`src/rtl/lsu_pkg.sv`:
```
// Shared types and constants for the load/store unit: FSM state encoding,
// access-size codes and default bus widths.
package lsu_pkg;

  localparam int LSU_DATA_W = 16;
  localparam int LSU_ADDR_W = 16;
  localparam int LSU_MEM_AW = 3;

  localparam logic SZ_BYTE = 1'b0;
  localparam logic SZ_HALF = 1'b1;

  typedef enum logic [1:0] {
    ST_IDLE,
    ST_ACCESS,
    ST_WRITE,
    ST_RESP
  } lsu_state_t;

endpackage

```
`src/rtl/lsu_if.sv`:
```
// Pipeline request/response and data-memory signals of the load/store unit,
// bundled with a slave view (the unit) and a master view (pipeline + memory).
interface lsu_if #(
  parameter int DATA_W = lsu_pkg::LSU_DATA_W,
  parameter int ADDR_W = lsu_pkg::LSU_ADDR_W
);

  logic              req_valid;
  logic              req_ready;
  logic              req_is_store;
  logic              req_size;
  logic              req_unsigned;
  logic [ADDR_W-1:0] req_addr;
  logic [DATA_W-1:0] req_wdata;

  logic              resp_valid;
  logic [DATA_W-1:0] resp_rdata;
  logic              resp_err;

  logic [ADDR_W-1:0] mem_addr;
  logic [DATA_W-1:0] mem_write_data;
  logic              mem_Write;
  logic              mem_Read;
  logic [DATA_W-1:0] mem_read_data;

  modport slave (
    input  req_valid, req_is_store, req_size, req_unsigned, req_addr, req_wdata,
    input  mem_read_data,
    output req_ready, resp_valid, resp_rdata, resp_err,
    output mem_addr, mem_write_data, mem_Write, mem_Read
  );

  modport master (
    output req_valid, req_is_store, req_size, req_unsigned, req_addr, req_wdata,
    output mem_read_data,
    input  req_ready, resp_valid, resp_rdata, resp_err,
    input  mem_addr, mem_write_data, mem_Write, mem_Read
  );

endinterface

```
`src/rtl/lsu_align.sv`:
```
// Combinational lane logic: extracts and extends a loaded byte/halfword, and
// merges a store byte into the current memory word for read-modify-write.
module lsu_align
  import lsu_pkg::*;
#(
  parameter int DATA_W = LSU_DATA_W
) (
  input  logic              addr_lsb,
  input  logic              size,
  input  logic              is_unsigned,
  input  logic [DATA_W-1:0] mem_word,
  input  logic [7:0]        store_byte,
  output logic [DATA_W-1:0] load_data,
  output logic [DATA_W-1:0] merged_word
);

  logic [7:0] lane;

  // Little-endian lanes: addr[0]=0 is bits [7:0], addr[0]=1 is bits [15:8].
  always_comb begin
    lane      = addr_lsb ? mem_word[15:8] : mem_word[7:0];
    load_data = mem_word;
    if (size == SZ_BYTE) begin
      if (is_unsigned) begin
        load_data = {{(DATA_W-8){1'b0}}, lane};
      end else begin
        load_data = {{(DATA_W-8){lane[7]}}, lane};
      end
    end
    merged_word = mem_word;
    if (addr_lsb) begin
      merged_word[15:8] = store_byte;
    end else begin
      merged_word[7:0]  = store_byte;
    end
  end

endmodule

```
`src/rtl/load_store_unit.sv`:
```
// Load/store unit between execute and a 16-bit word memory without byte enables.
// Optional macro LSU_MISALIGN_TRAP_EN: odd-address halfwords return resp_err.
module load_store_unit
  import lsu_pkg::*;
#(
  parameter int DATA_W = LSU_DATA_W,
  parameter int ADDR_W = LSU_ADDR_W
) (
  input logic  clk,
  input logic  rst_n,
  lsu_if.slave bus
);

  lsu_state_t        state;
  lsu_state_t        state_next;

  logic              is_store_q;
  logic              size_q;
  logic              unsigned_q;
  logic [ADDR_W-1:0] addr_q;
  logic [DATA_W-1:0] wdata_q;
  logic [DATA_W-1:0] merged_q;
  logic [DATA_W-1:0] rdata_q;
  logic              err_q;

  logic              ready;
  logic              resp_valid;
  logic              mem_read;
  logic              mem_write;
  logic [DATA_W-1:0] write_data;
  logic              accept;
  logic              trap_req;

  logic [DATA_W-1:0] load_data;
  logic [DATA_W-1:0] merged_word;

`ifdef LSU_MISALIGN_TRAP_EN
  assign trap_req = (bus.req_size == SZ_HALF) && bus.req_addr[0];
`else
  assign trap_req = 1'b0;
`endif

  assign accept = bus.req_valid && (state == ST_IDLE);

  lsu_align #(
    .DATA_W (DATA_W)
  ) u_align (
    .addr_lsb    (addr_q[0]),
    .size        (size_q),
    .is_unsigned (unsigned_q),
    .mem_word    (bus.mem_read_data),
    .store_byte  (wdata_q[7:0]),
    .load_data   (load_data),
    .merged_word (merged_word)
  );

  always_ff @(posedge clk or negedge rst_n) begin
    if (!rst_n) begin
      state <= ST_IDLE;
    end else begin
      state <= state_next;
    end
  end

  // Strobes are decoded purely from state so an async reset drops them at once.
  always_comb begin
    state_next = state;
    ready      = 1'b0;
    resp_valid = 1'b0;
    mem_read   = 1'b0;
    mem_write  = 1'b0;
    write_data = '0;
    case (state)
      ST_IDLE: begin
        ready = 1'b1;
        if (bus.req_valid) begin
          state_next = trap_req ? ST_RESP : ST_ACCESS;
        end
      end
      ST_ACCESS: begin
        if (is_store_q && (size_q == SZ_HALF)) begin
          mem_write  = 1'b1;
          write_data = wdata_q;
          state_next = ST_RESP;
        end else begin
          mem_read   = 1'b1;
          state_next = is_store_q ? ST_WRITE : ST_RESP;
        end
      end
      ST_WRITE: begin
        mem_write  = 1'b1;
        write_data = merged_q;
        state_next = ST_RESP;
      end
      ST_RESP: begin
        resp_valid = 1'b1;
        state_next = ST_IDLE;
      end
      default: begin
        state_next = ST_IDLE;
      end
    endcase
  end

  // Request latch, load result and the byte-store merge word.
  always_ff @(posedge clk or negedge rst_n) begin
    if (!rst_n) begin
      is_store_q <= 1'b0;
      size_q     <= SZ_BYTE;
      unsigned_q <= 1'b0;
      addr_q     <= '0;
      wdata_q    <= '0;
      merged_q   <= '0;
      rdata_q    <= '0;
      err_q      <= 1'b0;
    end else begin
      if (accept) begin
        is_store_q <= bus.req_is_store;
        size_q     <= bus.req_size;
        unsigned_q <= bus.req_unsigned;
        addr_q     <= bus.req_addr;
        wdata_q    <= bus.req_wdata;
        rdata_q    <= '0;
        err_q      <= trap_req;
      end
      if ((state == ST_ACCESS) && !is_store_q) begin
        rdata_q <= load_data;
      end
      if ((state == ST_ACCESS) && is_store_q && (size_q == SZ_BYTE)) begin
        merged_q <= merged_word;
      end
    end
  end

  assign bus.req_ready      = ready;
  assign bus.resp_valid     = resp_valid;
  assign bus.resp_rdata     = rdata_q;
  assign bus.resp_err       = err_q;
  assign bus.mem_addr       = {1'b0, addr_q[ADDR_W-1:1]};
  assign bus.mem_write_data = write_data;
  assign bus.mem_Write      = mem_write;
  assign bus.mem_Read       = mem_read;

endmodule

```
`src/flat_wrapper.sv`:
```
// flat-port wrapper written by rule: the top's interface ports become plain ports
module load_store_unit_flat import lsu_pkg::*;
#(
  parameter int DATA_W = LSU_DATA_W,
  parameter int ADDR_W = LSU_ADDR_W
)
  (clk, rst_n, bus_req_valid, bus_req_is_store, bus_req_size, bus_req_unsigned, bus_req_addr, bus_req_wdata, bus_mem_read_data, bus_req_ready, bus_resp_valid, bus_resp_rdata, bus_resp_err, bus_mem_addr, bus_mem_write_data, bus_mem_Write, bus_mem_Read);
  lsu_if #(.DATA_W(DATA_W), .ADDR_W(ADDR_W)) bus_i ();
  input logic clk;
  input logic rst_n;
  input wire logic [$bits(bus_i.req_valid)-1:0] bus_req_valid;
  input wire logic [$bits(bus_i.req_is_store)-1:0] bus_req_is_store;
  input wire logic [$bits(bus_i.req_size)-1:0] bus_req_size;
  input wire logic [$bits(bus_i.req_unsigned)-1:0] bus_req_unsigned;
  input wire logic [$bits(bus_i.req_addr)-1:0] bus_req_addr;
  input wire logic [$bits(bus_i.req_wdata)-1:0] bus_req_wdata;
  input wire logic [$bits(bus_i.mem_read_data)-1:0] bus_mem_read_data;
  output wire logic [$bits(bus_i.req_ready)-1:0] bus_req_ready;
  output wire logic [$bits(bus_i.resp_valid)-1:0] bus_resp_valid;
  output wire logic [$bits(bus_i.resp_rdata)-1:0] bus_resp_rdata;
  output wire logic [$bits(bus_i.resp_err)-1:0] bus_resp_err;
  output wire logic [$bits(bus_i.mem_addr)-1:0] bus_mem_addr;
  output wire logic [$bits(bus_i.mem_write_data)-1:0] bus_mem_write_data;
  output wire logic [$bits(bus_i.mem_Write)-1:0] bus_mem_Write;
  output wire logic [$bits(bus_i.mem_Read)-1:0] bus_mem_Read;
  assign bus_i.req_valid = bus_req_valid;
  assign bus_i.req_is_store = bus_req_is_store;
  assign bus_i.req_size = bus_req_size;
  assign bus_i.req_unsigned = bus_req_unsigned;
  assign bus_i.req_addr = bus_req_addr;
  assign bus_i.req_wdata = bus_req_wdata;
  assign bus_i.mem_read_data = bus_mem_read_data;
  assign bus_req_ready = bus_i.req_ready;
  assign bus_resp_valid = bus_i.resp_valid;
  assign bus_resp_rdata = bus_i.resp_rdata;
  assign bus_resp_err = bus_i.resp_err;
  assign bus_mem_addr = bus_i.mem_addr;
  assign bus_mem_write_data = bus_i.mem_write_data;
  assign bus_mem_Write = bus_i.mem_Write;
  assign bus_mem_Read = bus_i.mem_Read;
  load_store_unit #(.DATA_W(DATA_W), .ADDR_W(ADDR_W)) u_core (.clk(clk), .rst_n(rst_n), .bus(bus_i));
endmodule
```
`config.mk`:
```
export PLATFORM = ihp-sg13g2
export DESIGN_NAME = load_store_unit_flat
export DESIGN_NICKNAME = d
export VERILOG_FILES = /design/src/rtl/lsu_pkg.sv /design/src/rtl/lsu_if.sv /design/src/rtl/lsu_align.sv /design/src/rtl/load_store_unit.sv /design/src/flat_wrapper.sv
export SDC_FILE = /design/constraint.sdc
export NUM_CORES = 1
export LEC_CHECK = 0
export BUFFER_PORTS_ARGS = -buffer_cell sg13g2_buf_4
export CAP_MARGIN = 10
export CORE_ASPECT_RATIO = 1.2
export CORE_MARGIN = 24
export CORE_UTILIZATION = 25
export CTS_BUF_LIST = sg13g2_buf_16
export CTS_CLUSTER_DIAMETER = 100
export DETAILED_ROUTE_END_ITERATION = 8
export PLACE_DENSITY = 0.52
export SETUP_SLACK_MARGIN = 0.05
export SLEW_MARGIN = 10
export SYNTH_ARGS = -nofsm -noshare
export SYNTH_HDL_FRONTEND = slang
export SYNTH_SLANG_ARGS = --single-unit
```
`constraint.sdc`:
```
create_clock -name clk -period 1.8 [get_ports clk]
set_clock_uncertainty 0.15 [all_clocks]
set_input_delay 0.54 -clock clk [delete_from_list [all_inputs] [get_ports clk]]
set_output_delay 0.54 -clock clk [all_outputs]
set_load 0.03 [all_outputs]
```
==> key figures, run 1 <==
Clock tree
  • Root buffer selected by CTS: buf_16
  • Worst-Skew Late Latency: 0.21 ns
  • Clock Sinks: 69
  • CTS buffer count: 17
  • Worst-case clock buffer depth: 2
  • TritonCTS clock tree: done
  • H-tree depth: 4
  • CTS clk-pin slew, worst paths: 0.02 ns

Yosys
  • Synth cell count leaders: 84 x mux2_1, 69 x dfrbpq_1, 25 x and2_1, 16 x a21o_1
  • Top cell type's share of synthesized area: 54.5%
  • Count leader, synth: mux2_1
  • Syn Inst Count: 275
  • Seq cells post-synth: 69
  • Syn Std Cell Area: 6210 µm²
  • Post-synth top area cell: dfrbpq_1
  • Synth Flop Type: dfrbpq_1
  • Sequential-to-total area share from yosys stat: 54.5%
  • Synth unique cells: 25
  • Synth Area per Inst: 22.6 µm²
  • Dominant cells by area after synthesis: dfrbpq_1 54%, mux2_1 25%, and2_1 3.7%
  • Ys Warns: 1

Timing
  • Period utilization: 94.3%
  • Setup TNS: 0 ns
  • Final setup violation count: 0
  • Minimum clock period: 1.70 ns
  • F_max: 589 MHz
  • RSZ-0062 raised after global routing: yes
  • Max Slew Vio Count: 0
  • Final count of hold timing violations: 0
  • Max-fanout violation count: 1
  • Tightest Pin Transition: 0.398 ns
  • Slew Limit Headroom: 84.1%

Worst hold path
  • Worst hold-check path type: flip-flop to flip-flop

Die
  • Initial Utilization: 25.4%
  • Die area: 42300 µm²
  • Die span in x: 192 µm
  • Tapcell count: 0
  • Row count: 45
  • Core area: 24400 µm²
  • I/O pin count: 107
  • Chip Height: 221 µm

Route
  • Final ANT Viol Nets: 0
  • Via count: 2416
  • Wl on Metal2: 8260 µm
  • Metal3 WL: 6680 µm
  • Routed WL per cell: 34.7 µm
  • DR WL Metal4: 135 µm
  • Pre-antenna DRT Iters: 4
  • Vias per cell: 5.55
  • Drt first-iter violations: 75
  • Drc violations: 0
  • WL final: 15100 µm

Global routing
  • First-pass GRT wire length: 22100 µm
  • Tot GR Track Use: 5.01%
  • Gr ovfl total: 0
  • Number of global-route vias before repair: 2803
  • Largest net degree at the start of global routing: 17
  • Initial antenna violation count: 0

Worst setup path
  • CP max stage delay: 0.20 ns
  • Worst Path Max Fanout: 8
  • Cells along the critical path: nor2b_2 > buf_2 > and2_1 > a21o_1 > buf_8
  • Worst setup EP type: primary output
  • CP max-delay cell: dfrbpq_2
  • Worst setup path class: flip-flop to primary output
  • CP required: 1.11 ns
  • Critical Path AT: 1.01 ns
  • Startpoint Class: flip-flop
  • Buffers and inverters on the worst path: 2
  • R2R Setup Slk: 0.36 ns
  • Cell family with most CP delay: simple AND/OR/NAND/NOR gates

Place
  • Buffers added on ports: 104
  • Inst Count DP: 403
  • Gpl congestion: 0.516
  • Post-DP HPWL: 12300 µm

Power and ir drop
  • Pwr dens: 958 nW/µm²
  • Leak pwr: 1060 nW
  • VDD IR max: 10.4 mV

Cells and area
  • Synth-to-layout area growth: 41.3%
  • Final #Nets: 480
  • Share of cells above drive strength 1: 32.0%
  • Diode count: 0
  • Non-Filler Instances: 435

Status
  • Failing checks: fanout limit
  • Status: finished with violations

Job
  • Max Cap Viol: 0
[area by class of cell]
| class | count | area [µm²] |
|---|---|---|
| Timing Repair Buffer | 150 | 2030 |
| Clock inverter | 11 | 59.9 |
| Multi-Input combinational cell | 175 | 2430 |
| Tie cell | 2 | 14.5 |
| Inverter | 11 | 72.6 |
| Clock buffer | 17 | 771 |
| Fill cell | 1528 | 15600 |
| Sequential cell | 69 | 3380 |
[per-stage QoR]
| stage | total power (W) | area (µm²) | util [%] | hold slack [ns] | setup WS [ns] |
|---|---|---|---|---|---|
| floorplan | 0.00534 | 6210 | - | 0.148 | 0.323 |
| global placement | 0.00637 | 7750 | 31.8 | 0.159 | 0.244 |
| detailed placement | 0.00639 | 7750 | 31.8 | 0.160 | 0.188 |
| CTS | 0.00843 | 8670 | 35.5 | 0.166 | 0.0511 |
| global route | 0.00882 | 8770 | 35.9 | 0.175 | 0.0194 |
| finish | 0.00840 | 8770 | 35.9 | 0.163 | 0.103 |
[layer usage]
layer	vias to the layer above	part of all wire, %	track usage (%)
Metal3	6	44	7.98
Metal2	1084	55	12.6
Metal4	0	0.90	0
Metal1	1326	-	-
Metal5	-	0	0
[logic make-up after synthesis]
family,Yosys count,synth area share [%]
simple gates,49,7.31
flops,69,54.5
mux,84,24.6
compound gates,42,7.31
buf+inv,30,6.23
other cells,1,0.117
[final timing paths]
path                               startpoint                  endpoint  cells past startpoint
max                           u_core.state[1]    bus_mem_write_data[14]                      5
max reg2reg                     u_core.size_q  u_core.bus.resp_rdata[3]                      5
min in group asynchronous               rst_n         u_core.addr_q[15]                      1
min                        u_core.merged_q[4]        u_core.merged_q[4]                      1
min reg2reg                u_core.merged_q[4]        u_core.merged_q[4]                      1
max in group asynchronous               rst_n          u_core.addr_q[7]                      3
[cell usage in the layout, fill, tap and decap left out, drive strengths merged, types with 4 or more instances in the layout]
| master | n |
|---|---|
| inv | 22 |
| a21o | 16 |
| nor3 | 8 |
| mux2 | 84 |
| a21oi | 8 |
| a22oi | 8 |
| o21ai | 10 |
| buf | 167 |
| dfrbpq | 69 |
| nor2b | 4 |
| and2 | 25 |
[what timing repair did]
| action | CTS | global route |
|---|---|---|
| hold buffers | 0 | 0 |
| pin swaps | 1 | 8 |
| resized for setup | 10 | 10 |
| setup buffers | 2 | 2 |
| endpoints found under the setup margin | 15 | 15 |
[report_power, final]
| part | internal [W] | switching (W) | total [W] |
|---|---|---|---|
| combinational | 0.00163 | 0.00136 | 0.00299 |
| clock | 0.00138 | 0.000564 | 0.00194 |
| sequential | 0.00315 | 0.000319 | 0.00347 |
| total | 0.00616 | 0.00224 | 0.00840 |
[sequential cells by signal, indices dropped and copies added, names as in the netlist]
name and cells:
u_core.addr_q 16, u_core.bus.resp_rdata 16, u_core.is_store_q 1, u_core.merged_q 16, u_core.size_q 1, u_core.state 2
u_core.unsigned_q 1, u_core.wdata_q 16
No activity file was read; power rests on OpenSTA's default activity.
==> inputs of run 2 (changes only) <==
CORE_ASPECT_RATIO = 1.75   (was 1.2)
CORE_UTILIZATION = 57   (was 25)
PLACE_DENSITY = 0.95   (was 0.52)
==> run 2 against run 1 <==
The run still ends with fanout limit unresolved. Worst hold slack better by 0.0022 ns. Clock power about the same. Die area shrank 44%. Combinational power rose by 2%. Worst setup slack worse by 0.043 ns. Critical path depth is 1 higher. First-iteration DRC count grew to 3.2 times the previous value. Sequential cell count stayed put. Cell area fell by 0.87%. Routed wire length up 9.3%. Total power increased by 1.3%. Non-clock buffer count up 1.
==> key figures, run 2 (synthesis gave the netlist of run 1 again) <==
Place
  • Post-DP HPWL: 11200 µm
  • Buffers added on ports: 104
  • Gpl congestion: 0.530

Cells and area
  • Synth-to-layout area growth: 40.1%
  • Final #Nets: 481
  • Share of cells above drive strength 1: 32.1%
  • Post-layout util: 83.4%
  • Most frequent cells in the layout: 101 x buf_4, 84 x mux2_1, 67 x dfrbpq_1
  • Diode count: 0
  • Most common cell after layout, fill and taps aside: buf_4

Timing
  • Period utilization: 96.6%
  • Final count of hold timing violations: 0
  • Setup TNS: 0 ns
  • Minimum clock period: 1.74 ns
  • Final setup violation count: 0
  • Max Slew Vio Count: 0
  • RSZ-0062 raised after global routing: yes
  • Max-fanout violation count: 1
  • Tightest Pin Transition: 0.381 ns
  • Slew Limit Headroom: 84.8%
  • F_max: 575 MHz

Worst setup path
  • Cell family with most CP delay: buffers and inverters
  • CP max-delay cell: dfrbpq_2
  • Worst Path Max Fanout: 4
  • Worst setup path class: flip-flop to primary output
  • Worst setup EP type: primary output
  • CP max stage delay: 0.19 ns
  • Startpoint Class: flip-flop
  • Critical Path AT: 1.05 ns
  • Cells along the critical path: nand2b_2 > nor2_2 > buf_8 > buf_1 > a21o_1 > buf_8
  • R2R cell count: 5
  • CP dominant cell by count: buf_8
  • Reg-to-Reg End: u_core.merged_q[8]
  • CP required: 1.11 ns
  • Buffers and inverters on the worst path: 3
  • R2r startpoint: u_core.is_store_q
  • R2R Setup Slk: 0.13 ns

Power and ir drop
  • Clk pwr share: 22.7%
  • Leak pwr: 207 nW
  • Switching Fraction: 28.1%
  • Int Power: 0.00612 W
  • Reg power frac: 41.3%
  • VDD IR max: 5.44 mV
  • Switching pwr: 0.00240 W
  • Pwr dens: 979 nW/µm²
  • Comb pwr share: 36.0%

Status
  • Failing checks: fanout limit
  • Status: finished with violations

Die
  • I/O pin count: 107
  • Core area: 10400 µm²
  • Initial Utilization: 59.6%
  • Tapcell count: 0
  • Die span in x: 127 µm
  • Die area: 23600 µm²
  • Row count: 35
  • Chip Height: 186 µm

Global routing
  • Gr ovfl total: 0
  • Initial antenna violation count: 0
  • First-pass GRT wire length: 22200 µm
  • Number of global-route vias before repair: 2739
  • Tot GR Track Use: 9.22%
  • Largest net degree at the start of global routing: 17

Route
  • Via count: 2811
  • WL final: 16500 µm
  • DR top layer: Metal5
  • Wl on Metal2: 9290 µm
  • Final ANT Viol Nets: 0
  • Drc violations: 0
  • Vias per cell: 6.45
  • DR WL Metal4: 1430 µm
  • Drt first-iter violations: 243
  • Pre-antenna DRT Iters: 4
  • Routed WL per cell: 37.8 µm
  • Metal3 WL: 5750 µm

Clock tree
  • CTS clk-pin slew, worst paths: 0.02 ns
  • H-tree depth: 4
  • Root buffer selected by CTS: buf_16
  • Worst-case clock buffer depth: 2
  • TritonCTS clock tree: done
  • CTS hold repair buffers: 0
  • Clock Sinks: 69
  • CTS buffer count: 17
  • Worst-Skew Late Latency: 0.21 ns

Worst hold path
  • Worst hold-check path type: flip-flop to flip-flop
  • WHS Endpoint: u_core.merged_q[13]
  • Hold path start: u_core.merged_q[13]
  • Hold path depth: 1

Job
  • Max Cap Viol: 0
-- run 2: what timing repair did --
item / 4_1_cts / 5_1_grt
setup endpoints to repair: 16 / 17
hold endpoints to repair: 0 / 0
pin swaps: 1 / 1
setup buffers: 6 / 3
cloned: 0 / 0
gates resized for setup: 11 / 4
-- run 2: worst reg2reg max path: stages (launching register included) --
cell and delay [ns]:
dfrbpq_1 0.21, buf_1 0.17, nor2b_1 0.17, nor2b_1 0.37, buf_2 0.26, mux2_1 0.22
-- run 2: power groups by stage --
stage | Sequential (W) | Combinational, W | Clock [W]
2_1_floorplan | 0.00366 | 0.00168 | 0
3_3_place_gp | 0.00345 | 0.00278 | 0
3_5_place_dp | 0.00348 | 0.00284 | 0
4_1_cts | 0.00349 | 0.00298 | 0.00192
5_1_grt | 0.00358 | 0.00325 | 0.00200
6_report | 0.00352 | 0.00306 | 0.00193
-- run 2: area by class of cell --
| type | count | area, µm² |
|---|---|---|
| flip-flops and latches | 69 | 3380 |
| multi-input cells | 175 | 2430 |
| repair buffers | 151 | 1950 |
| fillers | 331 | 1720 |
| clock buffers | 17 | 771 |
| inverters | 11 | 72.6 |
| clock inverters | 11 | 59.9 |
| tie cells | 2 | 14.5 |
-- run 2: worst max-delay path by stage --
| stage | from | endpoint | slack [ns] | cells past startpoint |
|---|---|---|---|---|
| 3_3_place_gp | u_core.state[1] | bus_mem_write_data[5] | 0.21 | 5 |
| 5_1_grt | u_core.state[1] | bus_mem_write_data[7] | 0.009 | 6 |
| 4_1_cts | u_core.state[1] | bus_mem_write_data[0] | 0.06 | 5 |
| 6_report | u_core.state[1] | bus_mem_write_data[2] | 0.06 | 6 |
| 2_1_floorplan | u_core.state[1] | bus_mem_write_data[10] | 0.32 | 4 |
| 3_5_place_dp | u_core.state[1] | bus_mem_write_data[10] | 0.16 | 5 |
-- run 2: through the flow --
stage	total power [W]	hold slack, ns	instance area [µm²]	cells	setup WS (ns)
4_1_cts	0.00840	0.166	8620	433	0.0556
3_5_place_dp	0.00632	0.158	7690	399	0.162
3_3_place_gp	0.00624	0.156	7690	399	0.212
6_report	0.00851	0.165	8690	436	0.0609
5_1_grt	0.00883	0.174	8690	436	0.00854
2_1_floorplan	0.00534	0.148	6210	276	0.323
-- run 2: metal layers --
layer,vias up,global-route usage (%)
Metal5,-,0
Metal4,2,1.10
Metal2,1324,26.6
Metal1,1337,-
Metal3,148,11.2
